This design was run with modified .lib files in place of the original ASAP7 PDK's. Gate delays, capacitances and power were changed (see the excerpt below), so these are not the results of the original ASAP7. The PDK's .lef, .gds and wire RC files are unchanged.

File: src/rtl/cntr8_pkg.sv
// Shared definitions for the 8-bit counter and its command generator.
// Op codes and FSM state encodings.
package cntr8_pkg;

  typedef enum logic [1:0] {
    OP_LOAD = 2'b00,
    OP_INC  = 2'b01,
    OP_DEC  = 2'b10,
    OP_HOLD = 2'b11
  } op_e;

  typedef enum logic [1:0] {
    ST_IDLE = 2'b00,
    ST_RUN  = 2'b01,
    ST_DONE = 2'b10
  } state_e;

endpackage

File: src/rtl/cmd_ns_logic.sv
// Next-state and remaining-count logic for the counter command generator.
// The effective run length is computed here on acceptance.
import cntr8_pkg::*;

module cmd_ns_logic #(
  parameter int LEN_W = 4
) (
  input  state_e           state_q,
  input  logic             cmd_valid,
  input  logic [1:0]       cmd_op,
  input  logic [LEN_W-1:0] cmd_len,
  input  logic [LEN_W:0]   rem_q,
  output state_e           state_d,
  output logic [LEN_W:0]   rem_d
);

  logic [LEN_W:0] eff_len;

  always_comb begin
    eff_len = {1'b0, cmd_len};
    if (cmd_op == OP_LOAD)
      eff_len = (LEN_W+1)'(1);
    else if (cmd_len == '0)
      eff_len = {1'b1, {LEN_W{1'b0}}};
  end

  always_comb begin
    state_d = state_q;
    rem_d   = rem_q;
    unique case (state_q)
      ST_IDLE: begin
        if (cmd_valid) begin
          state_d = ST_RUN;
          rem_d   = eff_len;
        end
      end
      ST_RUN: begin
        rem_d = rem_q - (LEN_W+1)'(1);
        if (rem_q == (LEN_W+1)'(1))
          state_d = ST_DONE;
      end
      ST_DONE: state_d = ST_IDLE;
      default: state_d = ST_IDLE;
    endcase
  end

endmodule

File: src/rtl/cntr8_cmd_gen.sv
// Command generator driving an 8-bit up/down/load counter,
// with a shadow model of the counter value.
import cntr8_pkg::*;

module cntr8_cmd_gen #(
  parameter int LEN_W = 4
) (
  input  logic             clk,
  input  logic             reset_n,
  input  logic             cmd_valid,
  output logic             cmd_ready,
  input  logic [1:0]       cmd_op,
  input  logic [7:0]       cmd_data,
  input  logic [LEN_W-1:0] cmd_len,
  output logic             load,
  output logic             inc,
  output logic [7:0]       d_in,
  output logic [7:0]       exp_cnt,
  output logic             busy,
  output logic             done
);

  state_e         state_q, state_d;
  op_e            op_q, op_d;
  logic [7:0]     data_q, data_d;
  logic [7:0]     cnt_q, cnt_d;
  logic [LEN_W:0] rem_q, rem_d;
  logic           hs;

  assign cmd_ready = (state_q == ST_IDLE);
  assign hs        = cmd_valid & cmd_ready;
  assign exp_cnt   = cnt_q;
  assign busy      = (state_q != ST_IDLE);
  assign done      = (state_q == ST_DONE);

  cmd_ns_logic #(.LEN_W(LEN_W)) u_ns (
    .state_q  (state_q),
    .cmd_valid(cmd_valid),
    .cmd_op   (cmd_op),
    .cmd_len  (cmd_len),
    .rem_q    (rem_q),
    .state_d  (state_d),
    .rem_d    (rem_d)
  );

  always_comb begin
    op_d   = op_q;
    data_d = data_q;
    if (hs) begin
      op_d   = op_e'(cmd_op);
      data_d = cmd_data;
    end
  end

  // The counter cannot hold, so idle cycles reload its own value.
  always_comb begin
    load = 1'b1;
    inc  = 1'b0;
    d_in = cnt_q;
    if (state_q == ST_RUN) begin
      unique case (op_q)
        OP_LOAD: d_in = data_q;
        OP_INC: begin
          load = 1'b0;
          inc  = 1'b1;
        end
        OP_DEC:  load = 1'b0;
        default: d_in = cnt_q;
      endcase
    end
  end

  always_comb begin
    if (load)
      cnt_d = d_in;
    else if (inc)
      cnt_d = cnt_q + 8'd1;
    else
      cnt_d = cnt_q - 8'd1;
  end

  always_ff @(posedge clk or negedge reset_n) begin
    if (!reset_n) begin
      state_q <= ST_IDLE;
      op_q    <= OP_HOLD;
      data_q  <= 8'h00;
      cnt_q   <= 8'h00;
      rem_q   <= '0;
    end else begin
      state_q <= state_d;
      op_q    <= op_d;
      data_q  <= data_d;
      cnt_q   <= cnt_d;
      rem_q   <= rem_d;
    end
  end

endmodule

File: config.mk
export PLATFORM = asap7
export DESIGN_NAME = cntr8_cmd_gen
export DESIGN_NICKNAME = d
export VERILOG_FILES = /design/src/rtl/cntr8_pkg.sv /design/src/rtl/cmd_ns_logic.sv /design/src/rtl/cntr8_cmd_gen.sv
export SDC_FILE = /design/constraint.sdc
export NUM_CORES = 1
export LEC_CHECK = 0
export BUFFER_PORTS_ARGS = -buffer_cell BUFx2_ASAP7_75t_R
export CORE_ASPECT_RATIO = 2
export CORE_MARGIN = 1.2
export CORE_UTILIZATION = 50
export CORNER = WC
export CTS_CLUSTER_DIAMETER = 5
export DETAILED_ROUTE_END_ITERATION = 8
export HOLD_SLACK_MARGIN = 15.0
export MAX_ROUTING_LAYER = M5
export PLACE_DENSITY = 0.83
export SLEW_MARGIN = 20
export SYNTH_ARGS = -nofsm -noshare
export SYNTH_HDL_FRONTEND = slang
export SYNTH_SLANG_ARGS = --single-unit
export WC_NLDM_LIB_FILES = /design/modified/asap7sc7p5t_AO_RVT_SS_nldm_211120.lib /design/modified/asap7sc7p5t_INVBUF_RVT_SS_nldm_220122.lib /design/modified/asap7sc7p5t_OA_RVT_SS_nldm_211120.lib /design/modified/asap7sc7p5t_SIMPLE_RVT_SS_nldm_211120.lib /design/modified/asap7sc7p5t_SEQ_RVT_SS_nldm_220123.lib
File: constraint.sdc
# times in ps, capacitances in fF
create_clock -name clk -period 510 [get_ports clk]
set_clock_uncertainty 20 [all_clocks]
set_input_delay 0 -clock clk [delete_from_list [all_inputs] [get_ports clk]]
set_output_delay 0 -clock clk [all_outputs]
set_load 0.5 [all_outputs]
File: asap7_excerpts/config.mk
# Some lines of asap7/config.mk
# A value set with ?= is a default, which the design's own settings replace.
export DONT_USE_CELLS          = *x1p*_ASAP7* *xp*_ASAP7*
export DONT_USE_CELLS          += SDF* ICG*
export MIN_ROUTING_LAYER       ?= M2
export MIN_CLK_ROUTING_LAYER   ?= M4
export MAX_ROUTING_LAYER       ?= M7
File: asap7_excerpts/tech.lef
# Some lines of asap7/lef/asap7_tech_1x_201209.lef
LAYER M1
  TYPE ROUTING ;
  DIRECTION VERTICAL ;
  PITCH 0.036 ;
  WIDTH 0.018 ;
END M1
LAYER M2
  TYPE ROUTING ;
  DIRECTION HORIZONTAL ;
  WIDTH 0.018 ;
  PITCH 0.045 0.036 ;
END M2
LAYER M3
  TYPE ROUTING ;
  DIRECTION VERTICAL ;
  PITCH 0.036 ;
  WIDTH 0.018 ;
END M3
LAYER M4
  TYPE ROUTING ;
  DIRECTION HORIZONTAL ;
  PITCH 0.048 ;
  WIDTH 0.024 ;
END M4
LAYER M5
  TYPE ROUTING ;
  DIRECTION VERTICAL ;
  PITCH 0.048 ;
  WIDTH 0.024 ;
END M5
LAYER M6
  TYPE ROUTING ;
  DIRECTION HORIZONTAL ;
  PITCH 0.064 ;
  WIDTH 0.032 ;
END M6
LAYER M7
  TYPE ROUTING ;
  DIRECTION VERTICAL ;
  PITCH 0.064 ;
  WIDTH 0.032 ;
  TYPE ROUTING ;
  DIRECTION VERTICAL ;
END M7
# Some lines of asap7/lef/asap7sc7p5t_28_R_1x_220121a.lef
SITE asap7sc7p5t
  CLASS CORE ;
  SIZE 0.054 BY 0.270 ;
END asap7sc7p5t
File: asap7_excerpts/setRC.tcl
# Some lines of asap7/setRC.tcl
# kohm/um and fF/um, for estimates until the routed wires are extracted.
set_layer_rc -layer M2 -resistance 4.62311E-02 -capacitance 1.84542E-01
set_layer_rc -layer M3 -resistance 3.63251E-02 -capacitance 1.53955E-01
set_layer_rc -layer M4 -resistance 2.03083E-02 -capacitance 1.89434E-01
set_layer_rc -layer M5 -resistance 1.93005E-02 -capacitance 1.71593E-01
set_layer_rc -layer M6 -resistance 1.18619E-02 -capacitance 1.76146E-01
set_layer_rc -layer M7 -resistance 1.25311E-02 -capacitance 1.47030E-01
set_wire_rc -signal -resistance 3.23151E-02 -capacitance 1.73323E-01
set_wire_rc -clock -resistance 5.13971E-02 -capacitance 1.44549E-01
File: asap7_excerpts/modified/cells.lib
/* modified .lib: these are not the original PDK's values */
/* Excerpt of the modified library that the flow read. Cells: for some kinds of gate, the type with
   the most total area after synthesis (run 1). It also covers part of the worst setup path after
   layout (run 1). Delay tables are given for some arcs of that path, cut to the rows and columns
   near its slews and loads. Of an arc's conditions, only those that set its delay on the path are
   kept. Further tables are examples, with their first few index points only. Units and nominal
   conditions, the same in each file, are given once. Other cells, attributes and tables are
   omitted. */
/* /design/modified/asap7sc7p5t_AO_RVT_SS_nldm_211120.lib (modified) */
library (asap7sc7p5t_AO_RVT_SS_nldm_211120) {
  delay_model : table_lookup;
  capacitive_load_unit (1,ff);
  leakage_power_unit : "1pW";
  time_unit : "1ps";
  voltage_unit : "1V";
  nom_voltage : 0.63;
  lu_table_template (delay_template_7x7_x1) {
    variable_1 : input_net_transition;
    variable_2 : total_output_net_capacitance;
  }
  power_lut_template (power_template_7x7_x1) {
    variable_1 : input_transition_time;
    variable_2 : total_output_net_capacitance;
  }
  cell (AO21x1_ASAP7_75t_R) {
    area : 0.08748;
    leakage_power () {
      value : 1579.61;
    }
    pin (Y) {
      direction : output;
      function : "(A1 * A2) + (B)";
      max_capacitance : 46.08;
      timing () {
        related_pin : "A2";
        timing_sense : positive_unate;
        timing_type : combinational;
        cell_rise (delay_template_7x7_x1) {
          index_1 ("20, 40");
          index_2 ("0.72, 1.44");
          values ( \
            "32.7314, 38.5641", \
            "38.9767, 44.8633" \
          );
        }
      }
      internal_power () {
        related_pin : "B";
        when : "(!A1 * !A2)";
        rise_power (power_template_7x7_x1) {
          index_1 ("5, 10, 20");
          index_2 ("0.72, 1.44, 2.88");
          values ( \
            "0.0924755, 0.0955091, 0.0978275", \
            "0.0897968, 0.0929478, 0.0954853", \
            "0.0848717, 0.0876597, 0.0908167" \
          );
        }
      }
    }
    pin (A1) {
      direction : input;
      capacitance : 0.349864;
    }
    pin (A2) {
      direction : input;
      capacitance : 0.359211;
    }
    pin (B) {
      direction : input;
      capacitance : 0.359816;
    }
  }
}
/* /design/modified/asap7sc7p5t_INVBUF_RVT_SS_nldm_220122.lib (modified) */
library (asap7sc7p5t_INVBUF_RVT_SS_nldm_211120) {
  lu_table_template (delay_template_7x7_x1) {
    variable_1 : input_net_transition;
    variable_2 : total_output_net_capacitance;
  }
  power_lut_template (power_template_7x7_x1) {
    variable_1 : input_transition_time;
    variable_2 : total_output_net_capacitance;
  }
  cell (BUFx2_ASAP7_75t_R) {
    area : 0.0729;
    leakage_power () {
      value : 2244.22;
    }
    pin (Y) {
      direction : output;
      function : "A";
      max_capacitance : 92.16;
      timing () {
        related_pin : "A";
        timing_sense : positive_unate;
        timing_type : combinational;
        cell_rise (delay_template_7x7_x1) {
          index_1 ("5, 10");
          index_2 ("1.44, 2.88");
          values ( \
            "21.4782, 26.1402", \
            "23.1477, 27.8305" \
          );
        }
      }
      internal_power () {
        related_pin : "A";
        rise_power (power_template_7x7_x1) {
          index_1 ("5, 10, 20");
          index_2 ("1.44, 2.88");
          values ( \
            "0.265652, 0.277752", \
            "0.26198, 0.273674", \
            "0.253899, 0.263809" \
          );
        }
      }
    }
    pin (A) {
      direction : input;
      capacitance : 0.450785;
    }
  }
  cell (INVx1_ASAP7_75t_R) {
    area : 0.04374;
    leakage_power () {
      value : 1371.89;
    }
    pin (Y) {
      direction : output;
      function : "!A";
      max_capacitance : 46.08;
    }
    pin (A) {
      direction : input;
      capacitance : 0.393561;
    }
  }
  cell (INVx3_ASAP7_75t_R) {
    area : 0.0729;
    pin (Y) {
      direction : output;
      function : "!A";
      max_capacitance : 92.16;
      timing () {
        related_pin : "A";
        timing_sense : negative_unate;
        timing_type : combinational;
        cell_rise (delay_template_7x7_x1) {
          index_1 ("20, 40, 80");
          index_2 ("2.88, 5.76, 11.52");
          values ( \
            "12.8691, 17.6682, 27.3692", \
            "17.1753, 23.4524, 33.2997", \
            "22.7485, 31.6145, 44.452" \
          );
        }
      }
    }
    pin (A) {
      direction : input;
      capacitance : 1.11668;
    }
  }
}
/* /design/modified/asap7sc7p5t_OA_RVT_SS_nldm_211120.lib (modified) */
library (asap7sc7p5t_OA_RVT_SS_nldm_211120) {
  lu_table_template (delay_template_7x7_x1) {
    variable_1 : input_net_transition;
    variable_2 : total_output_net_capacitance;
  }
  cell (OA21x2_ASAP7_75t_R) {
    area : 0.10206;
    leakage_power () {
      value : 4492.22;
    }
    pin (Y) {
      direction : output;
      function : "(A1 * B) + (A2 * B)";
      max_capacitance : 92.16;
      timing () {
        related_pin : "A1";
        timing_sense : positive_unate;
        timing_type : combinational;
        cell_rise (delay_template_7x7_x1) {
          index_1 ("5, 10, 20");
          index_2 ("1.44, 2.88");
          values ( \
            "21.1381, 25.1996", \
            "22.2099, 26.277", \
            "24.6265, 28.6742" \
          );
        }
      }
    }
    pin (A1) {
      direction : input;
      capacitance : 0.405274;
    }
    pin (A2) {
      direction : input;
      capacitance : 0.42891;
    }
    pin (B) {
      direction : input;
      capacitance : 0.41997;
    }
  }
}
/* /design/modified/asap7sc7p5t_SIMPLE_RVT_SS_nldm_211120.lib (modified) */
library (asap7sc7p5t_SIMPLE_RVT_SS_nldm_211120) {
  lu_table_template (delay_template_7x7_x1) {
    variable_1 : input_net_transition;
    variable_2 : total_output_net_capacitance;
  }
  cell (AND2x2_ASAP7_75t_R) {
    area : 0.08748;
    leakage_power () {
      value : 2348.8;
    }
    pin (Y) {
      direction : output;
      function : "(A * B)";
      max_capacitance : 92.16;
    }
    pin (A) {
      direction : input;
      capacitance : 0.357997;
    }
    pin (B) {
      direction : input;
      capacitance : 0.39231;
    }
  }
  cell (AND3x1_ASAP7_75t_R) {
    area : 0.08748;
    pin (Y) {
      direction : output;
      function : "(A * B * C)";
      max_capacitance : 46.08;
      timing () {
        related_pin : "B";
        timing_sense : positive_unate;
        timing_type : combinational;
        cell_rise (delay_template_7x7_x1) {
          index_1 ("10, 20, 40, 80");
          index_2 ("0.72, 1.44, 2.88");
          values ( \
            "37.0306, 43.2804, 54.1408", \
            "39.6031, 45.8303, 56.7005", \
            "44.604, 50.7973, 61.6502", \
            "52.7066, 59.1615, 70.265" \
          );
        }
      }
    }
    pin (A) {
      direction : input;
      capacitance : 0.438934;
    }
    pin (B) {
      direction : input;
      capacitance : 0.408906;
    }
    pin (C) {
      direction : input;
      capacitance : 0.408274;
    }
  }
  cell (FAx1_ASAP7_75t_R) {
    area : 0.20412;
    leakage_power () {
      value : 5029.62;
    }
    pin (CON) {
      direction : output;
      function : "(!A * !B) + (!A * !CI) + (!B * !CI)";
      max_capacitance : 46.08;
      timing () {
        related_pin : "A";
        timing_sense : negative_unate;
        timing_type : combinational;
        when : "(!B * CI)";
        cell_fall (delay_template_7x7_x1) {
          index_1 ("10, 20, 40, 80");
          index_2 ("0.72, 1.44, 2.88");
          values ( \
            "16.8196, 21.672, 31.1926", \
            "19.0184, 23.8699, 33.4887", \
            "23.0555, 27.976, 37.5764", \
            "29.1427, 34.9582, 45.5137" \
          );
        }
      }
    }
    pin (SN) {
      direction : output;
      function : "(A * B * !CI) + (A * !B * CI) + (!A * B * CI) + (!A * !B * !CI)";
      max_capacitance : 46.08;
    }
    pin (A) {
      direction : input;
      capacitance : 1.09292;
    }
    pin (B) {
      direction : input;
      capacitance : 1.19585;
    }
    pin (CI) {
      direction : input;
      capacitance : 0.907465;
    }
  }
  cell (NAND2x1_ASAP7_75t_R) {
    area : 0.08748;
    leakage_power () {
      value : 1183.08;
    }
    pin (Y) {
      direction : output;
      function : "(!A) + (!B)";
      max_capacitance : 46.08;
      timing () {
        related_pin : "A";
        timing_sense : negative_unate;
        timing_type : combinational;
        cell_rise (delay_template_7x7_x1) {
          index_1 ("5, 10, 20");
          index_2 ("0.72, 1.44");
          values ( \
            "12.077, 15.9064", \
            "13.4035, 17.2658", \
            "16.2578, 20.0966" \
          );
        }
      }
    }
    pin (A) {
      direction : input;
      capacitance : 0.749168;
    }
    pin (B) {
      direction : input;
      capacitance : 0.7488;
    }
  }
  cell (NOR2x1_ASAP7_75t_R) {
    area : 0.08748;
    leakage_power () {
      value : 1244.33;
    }
    pin (Y) {
      direction : output;
      function : "(!A * !B)";
      max_capacitance : 46.08;
      timing () {
        related_pin : "A";
        timing_sense : negative_unate;
        timing_type : combinational;
        cell_rise (delay_template_7x7_x1) {
          index_1 ("5, 10");
          index_2 ("0.72, 1.44");
          values ( \
            "10.0402, 13.3883", \
            "11.2153, 14.5882" \
          );
        }
      }
    }
    pin (A) {
      direction : input;
      capacitance : 0.620535;
    }
    pin (B) {
      direction : input;
      capacitance : 0.630732;
    }
  }
  cell (OR4x1_ASAP7_75t_R) {
    area : 0.10206;
    leakage_power () {
      value : 1260.2;
    }
    pin (Y) {
      direction : output;
      function : "(A) + (B) + (C) + (D)";
      max_capacitance : 46.08;
      timing () {
        related_pin : "D";
        timing_sense : positive_unate;
        timing_type : combinational;
        cell_fall (delay_template_7x7_x1) {
          index_1 ("20, 40, 80");
          index_2 ("2.88, 5.76");
          values ( \
            "75.3568, 91.9097", \
            "78.5113, 95.0636", \
            "84.0548, 100.703" \
          );
        }
      }
    }
    pin (A) {
      direction : input;
      capacitance : 0.387792;
    }
    pin (B) {
      direction : input;
      capacitance : 0.356916;
    }
    pin (C) {
      direction : input;
      capacitance : 0.354097;
    }
    pin (D) {
      direction : input;
      capacitance : 0.367462;
    }
  }
  cell (TIEHIx1_ASAP7_75t_R) {
    area : 0.04374;
    leakage_power () {
      value : 1.26394;
    }
    pin (H) {
      direction : output;
      function : "1";
    }
  }
  cell (XNOR2x1_ASAP7_75t_R) {
    area : 0.17496;
    pin (Y) {
      direction : output;
      function : "(A * B) + (!A * !B)";
      max_capacitance : 46.08;
      timing () {
        related_pin : "B";
        timing_sense : positive_unate;
        timing_type : combinational;
        when : "A";
        cell_rise (delay_template_7x7_x1) {
          index_1 ("20, 40");
          index_2 ("0.72, 1.44");
          values ( \
            "25.3611, 27.9565", \
            "29.2129, 31.78" \
          );
        }
      }
    }
    pin (A) {
      direction : input;
      capacitance : 0.905515;
    }
    pin (B) {
      direction : input;
      capacitance : 0.911248;
    }
  }
  cell (XNOR2x2_ASAP7_75t_R) {
    area : 0.16038;
    leakage_power () {
      value : 3279.96;
    }
    pin (Y) {
      direction : output;
      function : "(A * B) + (!A * !B)";
      max_capacitance : 92.16;
    }
    pin (A) {
      direction : input;
      capacitance : 0.586424;
    }
    pin (B) {
      direction : input;
      capacitance : 0.558214;
    }
  }
}
/* /design/modified/asap7sc7p5t_SEQ_RVT_SS_nldm_220123.lib (modified) */
library (asap7sc7p5t_SEQ_RVT_SS_nldm_220123) {
  lu_table_template (delay_template_7x7) {
    variable_1 : input_net_transition;
    variable_2 : total_output_net_capacitance;
  }
  power_lut_template (passive_power_template_7x1) {
    variable_1 : input_transition_time;
  }
  cell (DFFASRHQNx1_ASAP7_75t_R) {
    area : 0.37908;
    leakage_power () {
      value : 7928.69;
    }
    pin (QN) {
      direction : output;
      function : "IQN";
      max_capacitance : 46.08;
      timing () {
        related_pin : "CLK";
        timing_sense : non_unate;
        timing_type : rising_edge;
        cell_fall (delay_template_7x7) {
          index_1 ("20, 40, 80");
          index_2 ("1.44, 2.88, 5.76, 11.52");
          values ( \
            "73.3269, 84.2634, 100.083, 125.248", \
            "78.6432, 89.5872, 105.396, 130.588", \
            "87.1532, 98.098, 113.923, 139.119" \
          );
        }
      }
    }
    pin (CLK) {
      direction : input;
      capacitance : 0.368885;
      internal_power () {
        when : "(!D * !RESETN * !SETN * !QN)";
        rise_power (passive_power_template_7x1) {
          index_1 ("5, 10, 20");
          values ( \
            "0.326893, 0.324472, 0.320637" \
          );
        }
      }
    }
    pin (D) {
      direction : input;
      capacitance : 0.448639;
    }
    pin (RESETN) {
      direction : input;
      capacitance : 0.598421;
    }
    pin (SETN) {
      direction : input;
      capacitance : 0.872448;
    }
    ff (IQN,IQNN) {
      clear : "!SETN";
      clocked_on : "CLK";
      next_state : "!D";
      preset : "!RESETN";
    }
  }
}
# results with the modified .lib
# ---- Use of the excerpt's cells after synthesis (run 1)
# cell_type n total_area_um2
set synth_cell_usage {}
lappend synth_cell_usage {DFFASRHQNx1 25 9.477}
lappend synth_cell_usage {AO21x1 23 2.012}
lappend synth_cell_usage {BUFx2 19 1.385}
lappend synth_cell_usage {NOR2x1 13 1.137}
lappend synth_cell_usage {AND2x2 12 1.050}
lappend synth_cell_usage {XNOR2x2 6 0.962}
lappend synth_cell_usage {INVx1 19 0.831}
lappend synth_cell_usage {AND3x1 7 0.612}
lappend synth_cell_usage {OR4x1 4 0.408}
lappend synth_cell_usage {XNOR2x1 2 0.350}
lappend synth_cell_usage {OA21x2 3 0.306}
lappend synth_cell_usage {NAND2x1 3 0.262}
lappend synth_cell_usage {FAx1 1 0.204}
lappend synth_cell_usage {INVx3 2 0.146}
lappend synth_cell_usage {TIEHIx1 1 0.044}
lappend synth_cell_usage {{other types (19)} 47 5.570}
lappend synth_cell_usage {{all cells} 187 24.757}

# ---- Slew, load and delay along the final worst setup path (run 1)
# Extracted parasitics: loads include the wires, and delays are computed at the effective capacitance, not at the whole load.
dict set report layout_launch {
  path_kind {flip-flop to flip-flop}
  launch_clk_at_ps 61.4
}
# cell_type arc edge_in_out input_wire_delay_ps input_transition_ps output_load_fF cell_delay_ps out_arrival_ps
set layout_path_arcs {}
lappend layout_path_arcs {DFFASRHQNx1 {CLK to QN} {rise to fall} 0.0 51.4 3.80 96.9 158.3}
lappend layout_path_arcs {OR4x1 {D to Y} {fall to fall} 0.3 54.6 4.14 87.5 246.1}
lappend layout_path_arcs {INVx3 {A to Y} {fall to rise} 0.5 58.5 4.84 24.6 271.3}
lappend layout_path_arcs {FAx1 {A to CON} {rise to fall} 0.5 31.3 1.99 29.8 301.6}
lappend layout_path_arcs {INVx1 {A to Y} {fall to rise} 0.1 47.3 0.96 18.5 320.1}
lappend layout_path_arcs {AND3x1 {B to Y} {rise to rise} 0.1 21.3 0.39 37.1 357.3}
lappend layout_path_arcs {AO32x1 {B1 to Y} {rise to rise} 0.0 18.0 1.10 45.1 402.4}
lappend layout_path_arcs {XNOR2x1 {B to Y} {rise to rise} 0.1 30.7 0.45 26.5 428.9}
lappend layout_path_arcs {AO21x1 {A2 to Y} {rise to rise} 0.0 23.7 0.54 32.4 461.4}
dict set report layout_path_end {
  arrival_ps 461.4
  required_time_ps 532.4
  path_slack_ps 71.0
}

# results with the modified .lib
==> flow_summary.yaml, run 1 <==
route:
  num_vias: 2015
  drt_iter0_markers: 48
  dr_wl_m3_um: 308
  drc_errors: 0
  avgRoutedWirePerCell_um: 1.48
  drt-m2-wl_um: 161
  drt-total-wl_um: 532
  drt_pass1_iterations: 2
  wl_m4_um: 38
  vias_per_cell: 5.61
  ant_nets: 0
sta:
  fin_crit_sh_pct: 86.1
  setup_violations: 0
  final.setup.tns_ps: 0
  slew_viol_final: 0
  fin_hold_ws_ps: 15.5
  relSlewSlack_pct: 58.3
  tightest_slew_ps: 133
  rsz0062_at_grt: "no"
  timing.final.crit_period_ps: 439
  fmaxAchievable_mhz: 2280
  finalHoldViolations: 0
yosys:
  synth_fa_ha_area_share_pct: 0.824
  ys_seq_area_share_pct: 38.3
  synth-xor-area-share_pct: 6.01
  mappedNetlistArea_sq_um: 24.8
  yosysWarnings: 1
  synth_top_area_share_pct: 38.3
  synth_comb_area_leader: "simple AND/OR/NAND/NOR gates"
  synthDistinctLibCells: 34
  ys_ff_latch: 25
  synth_top_area_cell: "DFFASRHQNx1"
  syn_avg_cell_area_sq_um: 0.132
  synthSimpleGateAreaFrac_pct: 22.2
  synth-compound-area-share_pct: 19.4
  synth.area.top_cells: "DFFASRHQNx1 (38%), AO21x1 (8.1%), BUFx2 (5.6%)"
  synthCells: 187
cells_and_area:
  fin_cells: 359
  fillers: 253
  diodes: 0
  syn2layout_area_growth_pct: 34.4
  drive_gt1_share_pct: 45.6
  finish.instance_area_sq_um: 33.3
  finalNetCount: 306
grt:
  grt-ovfl-total: 0
  grt_use_total_pct: 9.84
  grt_max_degree: 26
  grt_pass1_wl_um: 880
  grt_pass1_vias: 1984
clocking:
  cts_setup_buffers: 0
  cts_made_buffers: 3
  cts_tree: "built"
  clock-sinks: 25
  clkTransAtPathRegs_ps: 51
  h-tree-depth: 1
  clockBufferDepth: 2
  root_buffer: "BUFx2"
  worstSkewPairLatency_ps: 63
floorplan:
  pin_count: 38
  die_h_um: 12.4
  dieArea_sq_um: 91.1
  core_sq_um: 47.8
  start_util_pct: 51.8
  rows: 36
  floorplan.die.width_um: 7.38
pwr:
  p_int_w: 0.000350
  cellPowerDensity_nw_per_um2: 14200
  p_comb_share_pct: 64.4
  switchingPower_w: 0.000123
  p_seq_share_pct: 30.7
  swShare_pct: 26.0
  clkPwrFrac_pct: 4.8
  power.leakage_nw: 409
  total_power_w: 0.000474
  vdd_drop_max_mv: 5.81
run_status:
  status: "completed"
placement:
  place_area_sq_um: 28.8
  gp_congestion: 0.544
  place_inst: 297
  dp_hpwl_um: 386
  port_buffers: 37
hold_path:
  hold_path.class: "in2reg"
setup_path:
  worst_ep_arrival_time_ps: 461
  required_ps: 532
  criticalPathCategory: "reg2reg"
  critPathMaxFanout: 7
  crit_path_end_kind: "register"
  crit_path_start_kind: "register"
job:
  max-cap-violations: 0
-- critical path: stages (launching register included) --
cell and delay, ps:
DFFASRHQNx1 97, OR4x1 88, INVx3 25, FAx1 30
INVx1 18, AND3x1 37, AO32x1 45, XNOR2x1 26
AO21x1 32
-- flip-flops by register name (all words and copies together), names as in the netlist --
signal,count
data_q,8
state_q,2
op_q,2
exp_cnt,8
rem_q,5
-- path summary, 6_finish.rpt --
path                       startpoint    endpoint  slack (ps)  cells after the start
max                        state_q[0]  exp_cnt[4]          71                      8
min                        cmd_len[1]    rem_q[1]          15                      5
max reg2reg                state_q[0]  exp_cnt[4]          71                      8
min reg2reg                exp_cnt[7]  exp_cnt[7]          74                      2
max in group asynchronous     reset_n     op_q[0]         371                      6
min in group asynchronous     reset_n  exp_cnt[1]          31                      6
-- routing by layer --
layer	track usage (%)	vias up	share of wire, %
M7	-	-	0
M6	-	0	0
M5	2.71	0	4.3
M4	1.82	21	7.1
M3	18.0	105	58
M2	13.5	1100	30
M1	-	789	-
-- cell usage in the layout (no fill, tap or decap), types with 2 or more instances in the layout --
| cell type | instances |
|---|---|
| AOI21x1 | 9 |
| OR4x1 | 4 |
| AND3x1 | 7 |
| NOR2x1 | 13 |
| BUFx3 | 4 |
| NAND2x1 | 3 |
| OA21x2 | 3 |
| XNOR2x1 | 2 |
| OR5x1 | 2 |
| OR3x1 | 2 |
| INVx1 | 19 |
| INVx3 | 3 |
| AND5x1 | 6 |
| DFFASRHQNx1 | 25 |
| AND2x2 | 12 |
| AO21x1 | 23 |
| XNOR2x2 | 6 |
| BUFx2 | 98 |
| TIEHIx1 | 25 |
| AO32x1 | 4 |
| AND4x1 | 5 |
-- area by class of cell --
type / count / area [sq um] / area share [%]
Multi-Input combinational cell: 112 / 12.0 / 36.1
Sequential cell: 25 / 9.48 / 28.5
Timing Repair Buffer: 99 / 7.28 / 21.9
Tap cell: 72 / 2.10 / 6.31
Tie cell: 25 / 1.09 / 3.29
Inverter: 22 / 1.04 / 3.11
Clock buffer: 3 / 0.219 / 0.657
Clock inverter: 1 / 0.0729 / 0.219
-- logic make-up (layout without fill, tap and decap cells) --
kind of cell	count (synthesis)	in the layout
simple gates	57	57
buf+inv	49	125
compound gates	45	45
flops	25	25
xor+xnor	9	9
fa+ha+maj	1	1
other cells	1	25
-- synthesized netlist by cell type --
master,number
AO31x2,1
AO32x1,4
XNOR2x2,6
OA21x2,3
NAND3x1,1
OA211x2,1
FAx1,1
INVx3,2
AND2x2,12
OR3x1,2
AOI22x1,1
INVx2,1
AO221x1,1
OR4x1,4
AND3x1,7
BUFx6f,2
INVx1,19
NOR2x1,13
BUFx3,6
BUFx2,19
AND4x1,5
AO21x1,23
AOI21x1,9
XNOR2x1,2
NOR3x1,1
NAND2x1,3
OA31x2,1
DFFASRHQNx1,25
XOR2x1,1
OAI21x1,1
AND5x1,6
OR2x2,1
OR5x1,2
TIEHIx1,1
-- timing repair --
| item | 4_1_cts | 5_1_grt |
|---|---|---|
| hold buffers | 58 | 0 |
| resized for setup | 0 | 0 |
| endpoints found under the hold margin | 41 | 0 |
-- metrics by stage --
step	util (%)	setup slack, ps
CTS	69.7	72.6
global placement	60.2	86.6
global route	69.7	59.8
finish	69.7	71.0
floorplan	-	81.4
detailed placement	60.2	77.3
-- power by group through the flow --
stage / sequential, W / clock, W / combinational, W
2_1_floorplan: 0.000144 / 0 / 0.000277
3_3_place_gp: 0.000147 / 0 / 0.000268
3_5_place_dp: 0.000148 / 0 / 0.000271
4_1_cts: 0.000146 / 0.0000230 / 0.000305
5_1_grt: 0.000148 / 0.0000244 / 0.000319
6_report: 0.000146 / 0.0000229 / 0.000305
Power figures use the tool's default switching activity.
==> run 2, diff against run 1 <==
--- a/config.mk
+++ b/config.mk
@@ -7,14 +7,14 @@
 export LEC_CHECK = 0
 export BUFFER_PORTS_ARGS = -buffer_cell BUFx2_ASAP7_75t_R
 export CORE_ASPECT_RATIO = 2
-export CORE_MARGIN = 1.2
-export CORE_UTILIZATION = 50
+export CORE_MARGIN = 1
+export CORE_UTILIZATION = 56
 export CORNER = WC
 export CTS_CLUSTER_DIAMETER = 5
 export DETAILED_ROUTE_END_ITERATION = 8
 export HOLD_SLACK_MARGIN = 15.0
 export MAX_ROUTING_LAYER = M5
-export PLACE_DENSITY = 0.83
+export PLACE_DENSITY = 0.91
 export SLEW_MARGIN = 20
 export SYNTH_ARGS = -nofsm -noshare
 export SYNTH_HDL_FRONTEND = slang
# results with the modified .lib
==> run 2 against run 1 <==
  * Die area decreased by 16%
  * Non-clock buffer count unchanged
  * Critical endpoint unchanged
  * Highest routed layer unchanged
  * Setup slack got worse by 13 ps
  * Sequential share of layout area increased by 0.13 points
  * Final cell count decreased by 1.1%
  * Largest cell class unchanged
  * Combinational power about the same
==> flow_summary.yaml, run 2 (synthesized netlist as in run 1, its figures left out) <==
clocking:
  clock-sinks: 25
  root_buffer: "BUFx2"
  worstSkewPairLatency_ps: 60
  clockBufferDepth: 2
  cts_resized: 0
  cts_tree: "built"
  h-tree-depth: 1
  cts_made_buffers: 3
  clkTransAtPathRegs_ps: 49
placement:
  dp_hpwl_um: 376
  port_buffers: 37
  place_area_sq_um: 28.6
  place_inst: 293
  gp_congestion: 0.524
floorplan:
  pin_count: 38
  dieArea_sq_um: 76.4
  start_util_pct: 58.1
  core_sq_um: 42.6
  rows: 34
  die_h_um: 11.4
  floorplan.die.width_um: 6.70
route:
  ant_nets: 0
  drc_errors: 0
  avgRoutedWirePerCell_um: 1.43
  drt_iter0_markers: 25
  drt_pass1_iterations: 3
  num_vias: 1954
  drt-total-wl_um: 509
  vias_per_cell: 5.50
setup_path:
  critPathMaxFanout: 7
  crit_path_end_kind: "register"
  criticalPathCategory: "reg2reg"
  crit_path_start_kind: "register"
  worst_ep_arrival_time_ps: 471
  required_ps: 529
run_status:
  status: "completed"
cells_and_area:
  finalNetCount: 306
  syn2layout_area_growth_pct: 33.8
  finish.instance_area_sq_um: 33.1
  layout_common_cells: "BUFx2 (98), DFFASRHQNx1 (25), TIEHIx1 (25), AO21x1 (23), INVx1 (20)"
  diodes: 0
  ff_latch_area_sq_um: 9.48
  fin_cells: 355
  drive_gt1_share_pct: 45.3
  final_common_cell: "BUFx2"
  fillers: 196
  multi_input_comb_area_sq_um: 12.0
grt:
  grt_pass1_wl_um: 870
  grt-ovfl-total: 0
  grt_max_degree: 26
  grt_pass1_vias: 1983
  grt_use_total_pct: 11.4
hold_path:
  hold_path.class: "in2reg"
sta:
  fin_crit_sh_pct: 88.6
  slew_viol_final: 0
  relSlewSlack_pct: 59.2
  setup_violations: 0
  finalHoldViolations: 0
  tightest_slew_ps: 130
  timing.final.crit_period_ps: 452
  rsz0062_at_grt: "no"
  fmaxAchievable_mhz: 2210
  final.setup.tns_ps: 0
pwr:
  vdd_drop_max_mv: 5.71
  total_power_w: 0.000473
  cellPowerDensity_nw_per_um2: 14300
  power.leakage_nw: 408
job:
  max-cap-violations: 0
[run 2: cell count changes in the layout (fill, tap and decap cells not counted)]
cell,change
INVx1,+1
INVx3,-1
[run 2: path summary, 6_finish.rpt]
kind,from,end,slack (ps),cells past startpoint
worst max register to register,state_q[0],exp_cnt[4],58,8
min in group asynchronous,reset_n,rem_q[3],36,6
worst min-delay path,cmd_len[1],rem_q[1],19,5
max in group asynchronous,reset_n,op_q[1],371,6
worst min register to register,exp_cnt[7],exp_cnt[7],74,2
worst max-delay path,state_q[0],exp_cnt[4],58,8
[run 2: through the flow]
stage	hold WS (ps)	worst slack [ps]	utilization, %
2_1_floorplan	-53.0	81.4	-
3_3_place_gp	14.4	86.1	67.2
3_5_place_dp	13.2	68.5	67.2
4_1_cts	15.2	60.7	77.2
5_1_grt	18.1	49.0	77.7
6_report	18.9	58.0	77.7
[run 2: final cells by class]
type                    count  area share, %
repair buffers             99           22.0
well taps                  68           5.99
tie cells                  25           3.30
multi-input cells         112           36.2
clock buffers               3          0.660
flip-flops and latches     25           28.6
inverters                  22           3.12
clock inverters             1          0.132
[run 2: worst max-delay path: stages, from the launching register on]
cell         delay [ps]
DFFASRHQNx1          97
OR4x1                89
INVx3                25
FAx1                 31
INVx1                19
AND3x1               39
AO32x1               48
XNOR2x1              27
AO21x1               33
[run 2: metal layers]
metal | GRT usage [%] | vias up | routed length, um
M1 | - | 790 | -
M2 | 15.8 | 1035 | 150
M3 | 21.1 | 105 | 303
M4 | 2.10 | 24 | 42
M5 | 2.30 | 0 | 14
M6 | - | 0 | 0
M7 | - | - | 0
[run 2: what timing repair did]
| item | CTS | global route |
|---|---|---|
| setup buffers | 0 | 0 |
| hold buffers | 55 | 3 |
| hold endpoints to repair | 41 | 3 |
[run 2: power by group]
group,switching [W],total (W),internal [W]
Sequential,0.0000208,0.000146,0.000125
Clock,0.0000114,0.0000212,0.00000981
Combinational,0.0000915,0.000306,0.000214
Total,0.000124,0.000473,0.000349
==> run 3, diff against run 2 <==
--- a/config.mk
+++ b/config.mk
@@ -15,7 +15,7 @@
 export HOLD_SLACK_MARGIN = 15.0
 export MAX_ROUTING_LAYER = M5
 export PLACE_DENSITY = 0.91
-export SLEW_MARGIN = 20
+export RECOVER_POWER = 100
 export SYNTH_ARGS = -nofsm -noshare
 export SYNTH_HDL_FRONTEND = slang
 export SYNTH_SLANG_ARGS = --single-unit
# results with the modified .lib
==> run 3 against run 2 <==
  * Critical path depth is the same
  * Hold slack lost 1.3 ps
  * Highest routed layer unchanged
  * Critical path type unchanged
  * Largest cell class unchanged
  * Design area shrank 0.26%
==> flow_summary.yaml, run 3 (synthesized netlist as in run 1, its figures left out) <==
grt:
  grt_max_degree: 26
  grt_pass1_vias: 1983
  grt_use_total_pct: 11.4
  grt-ovfl-total: 0
  grt_pass1_wl_um: 870
clocking:
  root_buffer: "BUFx2"
  worstSkewPairLatency_ps: 61
  cts_made_buffers: 3
  h-tree-depth: 1
  clockBufferDepth: 2
  cts_tree: "built"
  clkTransAtPathRegs_ps: 51
  cts_resized: 0
  clock-sinks: 25
floorplan:
  rows: 34
  dieArea_sq_um: 76.4
  die_h_um: 11.4
  floorplan.die.width_um: 6.70
  start_util_pct: 58.1
  core_sq_um: 42.6
  pin_count: 38
pwr:
  total_power_w: 0.000471
  cellPowerDensity_nw_per_um2: 14200
  power.leakage_nw: 402
  vdd_drop_max_mv: 5.61
sta:
  finalHoldViolations: 0
  slew_viol_final: 0
  fin_crit_sh_pct: 92.6
  timing.final.crit_period_ps: 472
  rsz0062_at_grt: "no"
  setup_violations: 0
  final.setup.tns_ps: 0
  fmaxAchievable_mhz: 2120
  tightest_slew_ps: 134
  relSlewSlack_pct: 58.2
route:
  vias_per_cell: 5.66
  drt_iter0_markers: 28
  num_vias: 2008
  drt_pass1_iterations: 3
  drt-total-wl_um: 514
  drc_errors: 0
  avgRoutedWirePerCell_um: 1.45
  ant_nets: 0
setup_path:
  worst_ep_arrival_time_ps: 492
  crit_path_end_kind: "register"
  critPathMostFrequentCell: "INVx1"
  critPathBufInv: 2
  crit_path_start_kind: "register"
  required_ps: 530
  path_cells: "OR4x1 -> INVx1 -> FAx1 -> INVx1 -> AND3x1 -> AO32x1 -> XNOR2x1 -> AO21x1"
  cp_slowest_cell: "DFFASRHQNx1"
  critPathMaxFanout: 7
  criticalPathCategory: "reg2reg"
  critPathTopFamily: "simple AND/OR/NAND/NOR gates"
  critPathMaxStageDelay_ps: 97
cells_and_area:
  finalNetCount: 306
  fin_cells: 355
  final_common_cell: "BUFx2"
  layout_common_cells: "BUFx2 (101), DFFASRHQNx1 (25), TIEHIx1 (25), AO21x1 (23), INVx1 (22)"
  finish.instance_area_sq_um: 33.0
  diodes: 0
  syn2layout_area_growth_pct: 33.5
  drive_gt1_share_pct: 44.6
  fillers: 200
  multi_input_comb_area_sq_um: 12.0
  ff_latch_area_sq_um: 9.48
job:
  max-cap-violations: 0
placement:
  port_buffers: 37
  dp_hpwl_um: 376
  place_area_sq_um: 28.6
  gp_congestion: 0.524
  place_inst: 293
hold_path:
  hold_path.class: "in2reg"
run_status:
  status: "completed"
[run 3: cell count changes in the layout (fill, tap and decap cells not counted)]
cell / change
BUFx3: -3
INVx3: -1
INVx1: +2
BUFx2: +3
INVx2: -1
[run 3: path summary, 6_finish.rpt]
check	from	endpoint	slack [ps]	depth (start not counted)
setup / recovery	state_q[0]	exp_cnt[4]	38	8
hold / removal	cmd_len[1]	rem_q[1]	18	5
max in group asynchronous	reset_n	op_q[1]	370	6
hold reg to reg	exp_cnt[7]	exp_cnt[7]	74	2
min in group asynchronous	reset_n	rem_q[3]	34	6
setup reg to reg	state_q[0]	exp_cnt[4]	38	8
[run 3: metal layers]
metal  GRT usage [%]  wire (um)
M2              15.8        147
M4              2.10         47
M7                 -          0
M6                 -          0
M5              2.30         14
M3              21.1        304
[run 3: area by class of cell]
class,instances,area share [%]
Multi-Input combinational cell,112,36.3
Sequential cell,25,28.7
Timing Repair Buffer,99,21.9
Tap cell,68,6.00
Tie cell,25,3.31
Inverter,22,3.00
Clock buffer,3,0.662
Clock inverter,1,0.132
[run 3: worst min-delay path: stages]
cell,delay [ps]
BUFx2,20
BUFx2,23
BUFx2,24
AO21x1,33
BUFx2,24
[run 3: report_power, final]
| part | total [W] | switching, W | internal, W |
|---|---|---|---|
| combinational | 0.000304 | 0.0000911 | 0.000212 |
| sequential | 0.000146 | 0.0000206 | 0.000125 |
| clock | 0.0000214 | 0.0000116 | 0.00000982 |
| total | 0.000471 | 0.000123 | 0.000347 |
[run 3: what timing repair did]
item | 4_1_cts | 5_1_grt
hold endpoints to repair | 41 | 3
setup buffers | 0 | 0
hold buffers | 55 | 3
[run 3: per-stage QoR]
step	utilization (%)	setup slack (ps)	hold slack (ps)
floorplan	-	81.4	-53.0
global placement	67.2	86.1	14.4
detailed placement	67.2	68.5	13.2
CTS	77.2	60.7	15.2
global route	77.5	28.9	18.1
finish	77.5	37.6	17.5
